### config.mk
export PLATFORM = asap7
export DESIGN_NAME = auto_shutdown_multizone
export DESIGN_NICKNAME = d
export VERILOG_FILES = /design/src/rtl/auto_shutdown_multizone.sv
export SDC_FILE = /design/constraint.sdc
export NUM_CORES = 1
export LEC_CHECK = 0
export ABC_AREA = 1
export BUFFER_PORTS_ARGS = -buffer_cell BUFx2_ASAP7_75t_R
export CELL_PAD_IN_SITES_DETAIL_PLACEMENT = 1
export CELL_PAD_IN_SITES_GLOBAL_PLACEMENT = 2
export CORE_MARGIN = 2.5
export CORE_UTILIZATION = 43
export CORNER = BC
export DETAILED_ROUTE_END_ITERATION = 10
export GPL_TIMING_DRIVEN = 0
export PLACE_DENSITY_LB_ADDON = 0.1
export SYNTH_ARGS = -nofsm -noshare
export SYNTH_HDL_FRONTEND = slang
export SYNTH_SLANG_ARGS = --single-unit
### constraint.sdc
# times in ps, capacitances in fF
create_clock -name clk -period 560 [get_ports clk]
set_clock_uncertainty 10 [all_clocks]
set_input_delay 56 -clock clk [delete_from_list [all_inputs] [get_ports clk]]
set_output_delay 56 -clock clk [all_outputs]
set_load 2 [all_outputs]
### src/rtl/auto_shutdown_multizone.sv
// auto_shutdown_multizone: per-zone inactivity timers with pulse/held shutdown; optional warning under `WARN_EN
module auto_shutdown_multizone #(
  parameter int N_ZONES   = 4,
  parameter int CNT_W     = 16,
  parameter int DEFAULT_T = 30000,
  parameter int WARN_CYC  = 1000,
  localparam int ZW = (N_ZONES > 1) ? $clog2(N_ZONES) : 1
) (
  input  logic               clk,
  input  logic               rst,
  input  logic [N_ZONES-1:0] enable,
  input  logic [N_ZONES-1:0] presenca,
  input  logic               level_mode,
  input  logic               cfg_we,
  input  logic [ZW-1:0]      cfg_zone,
  input  logic [CNT_W-1:0]   cfg_data,
  output logic [N_ZONES-1:0] shutdown,
  output logic [N_ZONES-1:0] warn,
  output logic               any_shutdown
);
  typedef enum logic [1:0] {S_IDLE, S_COUNTING, S_FIRE, S_HOLD} state_t;
  state_t           r_state  [N_ZONES];
  state_t           w_nstate [N_ZONES];
  logic [CNT_W-1:0] r_cnt    [N_ZONES];
  logic [CNT_W-1:0] w_ncnt   [N_ZONES];
  logic [CNT_W-1:0] r_t      [N_ZONES];
  logic [CNT_W-1:0] w_tm1    [N_ZONES];
  // state, counters and timeout registers; out-of-range cfg_zone matches no zone
  always_ff @(posedge clk or posedge rst) begin
    if (rst) begin
      for (int z = 0; z < N_ZONES; z++) begin
        r_state[z] <= S_IDLE;
        r_cnt[z]   <= '0;
        r_t[z]     <= CNT_W'(DEFAULT_T);
      end
    end else begin
      for (int z = 0; z < N_ZONES; z++) begin
        r_state[z] <= w_nstate[z];
        r_cnt[z]   <= w_ncnt[z];
        if (cfg_we && cfg_zone == ZW'(z)) r_t[z] <= cfg_data;
      end
    end
  end
  // next-state per zone; a programmed timeout of 0 behaves as 1, presence beats timeout
  always_comb begin
    for (int z = 0; z < N_ZONES; z++) begin
      w_tm1[z]    = (r_t[z] == '0) ? '0 : r_t[z] - 1'b1;
      w_nstate[z] = S_IDLE;
      w_ncnt[z]   = '0;
      case (r_state[z])
        S_IDLE:     w_nstate[z] = (enable[z] && !presenca[z]) ? S_COUNTING : S_IDLE;
        S_COUNTING: begin
          if (!presenca[z] && enable[z]) begin
            w_nstate[z] = (r_cnt[z] >= w_tm1[z]) ? S_FIRE : S_COUNTING;
            w_ncnt[z]   = (r_cnt[z] >= w_tm1[z]) ? '0 : r_cnt[z] + 1'b1;
          end
        end
        S_FIRE:     w_nstate[z] = (level_mode && !presenca[z] && enable[z]) ? S_HOLD : S_IDLE;
        S_HOLD:     w_nstate[z] = (level_mode && !presenca[z] && enable[z]) ? S_HOLD : S_IDLE;
        default:    w_nstate[z] = S_IDLE;
      endcase
    end
  end
  // Moore shutdown decode
  always_comb begin
    for (int z = 0; z < N_ZONES; z++)
      shutdown[z] = (r_state[z] == S_FIRE) || (r_state[z] == S_HOLD);
  end
  assign any_shutdown = |shutdown;
`ifdef WARN_EN
  localparam logic [CNT_W-1:0] WC = CNT_W'(WARN_CYC);
  logic [CNT_W-1:0] w_teff [N_ZONES];
  // warning while counting within WARN_CYC of the effective timeout, threshold floored at 0
  always_comb begin
    for (int z = 0; z < N_ZONES; z++) begin
      w_teff[z] = (r_t[z] == '0) ? CNT_W'(1) : r_t[z];
      warn[z]   = (r_state[z] == S_COUNTING) && (r_cnt[z] >= ((w_teff[z] > WC) ? w_teff[z] - WC : '0));
    end
  end
`else
  assign warn = '0;
`endif
endmodule
==> results of run 1 <==
through the flow:
| step | std cells | TNS (ps) | area [sq um] | power (uW) |
|---|---|---|---|---|
| CTS | 1706 | 0 | 190 | 1100 |
| global placement | 1654 | -704 | 182 | 708 |
| finish | 1706 | 0 | 190 | 1090 |
| floorplan | 1476 | 0 | 175 | 670 |
| global route | 1706 | 0 | 190 | 1140 |
| detailed placement | 1656 | 0 | 183 | 711 |
path summary, 6_finish.rpt:
path | start | endpoint | slack [ps] | cells past startpoint
setup reg to reg | r_t[18]$_DFFE_PP0P_ | r_cnt[30]$_DFF_PP0_ | 198 | 15
max in group asynchronous | rst | r_t[37]$_DFFE_PP1P_ | 398 | 5
hold / removal | enable[1] | r_state[4]$_DFF_PP0_ | 5 | 4
setup / recovery | r_t[18]$_DFFE_PP0P_ | r_cnt[30]$_DFF_PP0_ | 198 | 15
hold reg to reg | r_state[6]$_DFF_PP0_ | r_state[6]$_DFF_PP0_ | 38 | 2
min in group asynchronous | rst | r_cnt[29]$_DFF_PP0_ | 10 | 3
layer usage:
metal / GRT usage, % / part of all wire, %
M3: 13.8 / 49
M4: 1.73 / 5.1
M5: 1.83 / 2.3
M2: 15.9 / 43
M7: 0 / 0
M6: 0 / 0
layout make-up:
cell class                 instances  area share, %
clock inverter                    13           1.02
inverter                         204           4.80
tie                              140           3.23
clock buffer                      19           1.99
timing repair buffer              54           2.33
tap                              144           2.21
buffer                            35           1.61
multi-input combinational        961           55.7
sequential                       136           27.2
flip-flops by register name, indices dropped and copies added, names as in the netlist:
| signal | count |
|---|---|
| r_state | 8 |
| r_cnt | 64 |
| r_t | 64 |
critical path, cell delays in order, from the launching register on:
cell and delay (ps):
DFFASRHQNx1 59, NAND2x2 22, NOR2x2 19, NAND2x2 27, NOR2x2 35, INVx6 17
OAI21x1 18, XOR2x2 26, NAND2x2 11, NOR2x2 9, INVx2 6, OAI21x1 10
NAND2x2 15, NAND3x2 19, BUFx12f 24, NOR2x2 8
kinds of logic after synthesis:
kind of cell | Yosys count
buffers and inverters | 239
AND/OR/NAND/NOR | 575
adder cells (fa/ha/maj) | 7
flip-flops | 136
XOR/XNOR | 93
other | 2
AO/OA/AOI/OAI | 286
synthesized netlist by cell type:
cell type | count | share of area, %
AOI211x1 | 3 | 0.31
NOR2x1 | 215 | 11
BUFx3 | 3 | 0.15
XOR2x2 | 86 | 8.1
AO21x1 | 63 | 3.3
TIELOx1 | 1 | 0.026
INVx2 | 6 | 0.21
NAND2x2 | 20 | 1.7
NOR3x1 | 23 | 2.2
XOR2x1 | 1 | 0.10
OR4x1 | 7 | 0.42
OR3x1 | 6 | 0.31
AND4x1 | 11 | 0.66
BUFx6f | 3 | 0.26
OA21x2 | 31 | 1.9
NAND2x1 | 172 | 8.9
AND3x1 | 19 | 0.98
NAND3x1 | 35 | 3.3
INVx1 | 197 | 5.1
AND2x2 | 26 | 1.3
NOR3x2 | 1 | 0.17
AOI21x1 | 79 | 5.4
TIEHIx1 | 1 | 0.026
AND4x2 | 1 | 0.069
DFFASRHQNx1 | 136 | 30
OA211x2 | 1 | 0.069
BUFx2 | 27 | 1.2
BUFx4f | 1 | 0.069
OAI22x1 | 4 | 0.34
OAI21x1 | 105 | 7.2
INVx6 | 1 | 0.069
NAND3x2 | 3 | 0.52
XNOR2x2 | 6 | 0.57
NOR2x2 | 28 | 2.4
MAJx2 | 7 | 0.54
OR2x2 | 8 | 0.41
BUFx12f | 1 | 0.15
power breakdown:
part	switching, uW	internal [uW]
Sequential	41.4	287
Combinational	226	151
Clock	181	207
==> impl_metrics.env, run 1 <==
export IMPL_rsz0062_at_grt="false"
export IMPL_synth_cells=1338
export IMPL_gp_congestion=0.553
export IMPL_drtIter0Drc=164
export IMPL_syn_to_final_growth_pct=12.0
export IMPL_critical_path_max_fanout=10
export IMPL_setup_violations=0
export IMPL_fin_util_pct=49.4
export IMPL_place_port_buffers=34
export IMPL_synth_compound_area_share_pct=18.5
export IMPL_worst_slew_pin_slew_ps=89.3
export IMPL_multi_input_area_sq_um=106
export IMPL_viasPerCell=6.48
export IMPL_drtPass1Iterations=4
export IMPL_htreeDepth=4
export IMPL_syn_area_sq_um=169
export IMPL_synth_comb_area_leader="simple AND/OR/NAND/NOR gates"
export IMPL_outcome="finished clean"
export IMPL_fill_cells=2693
export IMPL_slew_headroom_pct=72.1
export IMPL_clockBufferDepth=2
export IMPL_p_leak_uw=0.102
export IMPL_cts_root_buf="BUFx4"
export IMPL_dp_hpwl_um=2740
export IMPL_pre_cts_ws_ps=201
export IMPL_antenna_left=0
export IMPL_hold_class="in -> reg"
export IMPL_fin_crit_sh_pct=64.6
export IMPL_clkLatencyLatePin_ps=68
export IMPL_layout_drive_gt1_share_pct=22.2
export IMPL_cts_tree="built"
export IMPL_nets=1579
export IMPL_grt_max_degree=54
export IMPL_start_util_pct=44.1
export IMPL_regArea_sq_um=51.6
export IMPL_wl_per_cell_um=1.97
export IMPL_cp_arrival_ps=402
export IMPL_die_area_sq_um=617
export IMPL_maxCapViolations=0
export IMPL_wl_m2_um=1450
export IMPL_die_h_um=24.8
export IMPL_ctsHoldBuffers=18
export IMPL_grt_pass1_vias=10700
export IMPL_worst_setup_path_type="reg -> reg"
export IMPL_wl_m3_um=1670
export IMPL_grt_pass1_wl_um=5400
export IMPL_route_m4_wl_um=173
export IMPL_ys_ff_latch=136
export IMPL_synthSimpleGateAreaFrac_pct=34.5
export IMPL_layout_setup_ws_ps=198
export IMPL_p_per_area_nw_per_um2=5760
export IMPL_final_common_cell="NOR2x1"
export IMPL_min_period_ps=362
export IMPL_ios=39
export IMPL_required_ps=601
export IMPL_yosys_warnings=1
export IMPL_synth_xor_area_share_pct=8.81
export IMPL_antennaDiodeCount=0
export IMPL_core_area_sq_um=384
export IMPL_grt_ovfl_total=0
export IMPL_syn_area_per_cell_sq_um=0.127
export IMPL_fmax_ghz=2.77
export IMPL_cts_setup_buffers=0
export IMPL_ir_drop_mv=2.57
export IMPL_wirelength_um=3370
export IMPL_ys_types=37
export IMPL_cts_buffers_inserted=17
export IMPL_drcViolationCount=0
export IMPL_slew_violations=0
export IMPL_cts_sinks=136
export IMPL_yosys_area_share_adder_pct=0.542
export IMPL_die_w_um=24.8
export IMPL_cts_resized=0
export IMPL_rows=72
export IMPL_cp_start_kind="flop"
export IMPL_clk_pin_slew_ps=13
export IMPL_hold_viol=0
export IMPL_layout_common_cells="NOR2x1 (215), INVx1 (196), NAND2x1 (172)"
export IMPL_cp_end_kind="flop"
export IMPL_grt_usage_pct=6.86
export IMPL_num_vias=11100
export IMPL_whs_ps=4.82
export IMPL_seq_area_frac_synth_pct=30.4
(Power assumes the default switching activity.)
==> run 2: changes to the inputs <==
- clock period: 560 -> 340 ps (I/O delays scaled with it)
==> run 2 against run 1 <==
Compared with the run above:
- total power grew 74%
- core utilization grew 2.8 points
- die area is the same
- via count grew 5.4%
- non-clock buffer count grew 127
- sequential share of layout area shrank 1.4 points
- hold slack gained 0.92 ps
- critical path depth shrank 1
- critical path type unchanged
- cell count grew 7.4%
- cell area grew 5.6%
- combinational power grew 90%
- first-iteration DRC count shrank 3.7%
==> impl_metrics.env, run 2 (synthesis results as in run 1) <==
export IMPL_switchingPower_uw=750
export IMPL_slew_headroom_pct=61.3
export IMPL_fill_cells=2850
export IMPL_start_util_pct=44.1
export IMPL_drcViolationCount=0
export IMPL_required_ps=382
export IMPL_grt_usage_pct=7.30
export IMPL_drtIter0Drc=158
export IMPL_wl_per_cell_um=1.97
export IMPL_top_regs="r_cnt x64, r_t x64, r_state x8"
export IMPL_cts_root_buf="BUFx4"
export IMPL_min_period_ps=325
export IMPL_htreeDepth=4
export IMPL_fin_util_pct=52.2
export IMPL_layout_drive_gt1_share_pct=28.7
export IMPL_clockBufferDepth=2
export IMPL_grt_max_degree=54
export IMPL_rows=72
export IMPL_p_total_uw=1900
export IMPL_p_leak_uw=0.113
export IMPL_wirelength_um=3620
export IMPL_p_per_area_nw_per_um2=9480
export IMPL_critical_path_max_fanout=7
export IMPL_hold_class="in -> reg"
export IMPL_dp_hpwl_um=2780
export IMPL_die_area_sq_um=617
export IMPL_num_vias=11700
export IMPL_worstHoldPathCells=5
export IMPL_final_common_cell="NOR2x1"
export IMPL_viasPerCell=6.36
export IMPL_worstRegToRegCells=14
export IMPL_swShare_pct=39.5
export IMPL_clkPwrFrac_pct=34.6
export IMPL_wl_m3_um=1860
export IMPL_regArea_sq_um=51.6
export IMPL_grt_pass1_wl_um=5770
export IMPL_gp_congestion=0.555
export IMPL_p_int_uw=1150
export IMPL_die_h_um=24.8
export IMPL_cp_arrival_ps=367
export IMPL_pre_cts_ws_ps=-23.0
export IMPL_ir_drop_mv=3.63
export IMPL_antennaDiodeCount=0
export IMPL_multi_input_area_sq_um=106
export IMPL_antenna_left=0
export IMPL_cts_buffers_inserted=17
export IMPL_max_stage_delay_ps=50
export IMPL_grt_ovfl_total=0
export IMPL_cp_start_kind="flop"
export IMPL_clkLatencyLatePin_ps=67
export IMPL_nets=1706
export IMPL_place_port_buffers=34
export IMPL_layout_common_cells="NOR2x1 (211), INVx1 (196), NAND2x1 (167)"
export IMPL_grt_pass1_vias=11300
export IMPL_path_common_cell="NOR2x1"
export IMPL_drtPass1Iterations=4
export IMPL_route_m4_wl_um=232
export IMPL_fmax_ghz=3.07
export IMPL_syn_to_final_growth_pct=18.3
export IMPL_wl_m2_um=1470
export IMPL_die_w_um=24.8
export IMPL_cts_sinks=136
export IMPL_setup_violations=0
export IMPL_maxCapViolations=0
export IMPL_ios=39
export IMPL_slowest_stage="DFFASRHQNx1"
export IMPL_cp_end_kind="flop"
export IMPL_comb_power_share_pct=37.6
export IMPL_layout_setup_ws_ps=14.6
export IMPL_slew_violations=0
export IMPL_fin_crit_sh_pct=95.7
export IMPL_hold_viol=0
export IMPL_cp_cell_sequence="NAND2x2, NOR2x1, INVx1, NOR2x2, NAND2x1, OAI21x1, XOR2x2, NOR2x1, NAND2x1, NOR2x1, NAND2x2, NAND3x2, BUFx6f, NOR2x1"
export IMPL_power_frac_seq_pct=27.8
export IMPL_worst_setup_path_type="reg -> reg"
export IMPL_cts_tree="built"
export IMPL_worst_slew_pin_slew_ps=124
export IMPL_outcome="finished clean"
export IMPL_clk_pin_slew_ps=14
export IMPL_core_area_sq_um=384
run 2: cell count changes in the layout (fill, tap and decap cells not counted), moves of 4 or more:
cell     before  now
NAND2x1     172  167
NOR2x2       28   32
BUFx6f        3    7
NAND2x2      20   25
BUFx3         3   69
NOR2x1      215  211
BUFx2        79  137
run 2: worst max-delay path: cells and delay by family (launching register included):
kind                      cells  cell delay, ps
AOI/OAI and AO/OA             1              14
and+or+nand+nor              10             161
DFF                           1              50
xor gates and xnor gates      1              29
buffers and inverters         2              39
run 2: repair_timing:
item                       in CTS  in global routing
pin swaps                       7                 13
resized for setup               4                 10
cloned                          0                  1
setup endpoints to repair      47                 42
hold endpoints to repair      103                  0
setup buffers                  27                 41
hold buffers                   76                  0
run 2: layout make-up:
| class | count | share of cell area, % |
|---|---|---|
| tie cells | 140 | 3.05 |
| clock inverters | 11 | 0.502 |
| repair buffers | 181 | 7.42 |
| flip-flops and latches | 136 | 25.7 |
| well taps | 144 | 2.09 |
| clock buffers | 21 | 2.12 |
| multi-input cells | 961 | 53.0 |
| inverters | 204 | 4.55 |
| plain buffers | 35 | 1.53 |
run 2: final timing paths:
check / from / endpoint / slack (ps)
hold reg to reg: r_cnt[60]$_DFF_PP0_ / r_cnt[60]$_DFF_PP0_ / 42
setup / recovery: r_t[41]$_DFFE_PP0P_ / r_cnt[46]$_DFF_PP0_ / 15
min in group asynchronous: rst / r_t[42]$_DFFE_PP1P_ / 19
setup reg to reg: r_t[41]$_DFFE_PP0P_ / r_cnt[46]$_DFF_PP0_ / 15
max in group asynchronous: rst / r_t[61]$_DFFE_PP1P_ / 186
hold / removal: level_mode / r_state[4]$_DFF_PP0_ / 6
run 2: stage by stage:
step                      cells  cell area, sq um  setup TNS (ps)  hold WS [ps]
after floorplan            1476               175               0          28.9
after global placement     1654               182            -427          35.5
after detailed placement   1656               183            -510          36.5
after CTS                  1791               196               0          2.76
after global routing       1833               200           -1.78         0.800
final                      1833               200               0          5.74
run 2: power groups by stage:
stage	Clock (uW)	Combinational, uW	Sequential (uW)
6_report	657	715	528
2_1_floorplan	0	558	544
3_3_place_gp	0	611	552
4_1_cts	669	676	532
3_5_place_dp	0	620	551
5_1_grt	693	750	532
run 2: routing by layer:
metal	global-route usage, %	up-vias	part of all wire (%)
M1	-	4740	-
M2	16.3	6565	41
M3	15.0	310	51
M4	2.61	41	6.4
M5	1.49	0	1.6
M6	0	0	0
M7	0	-	0
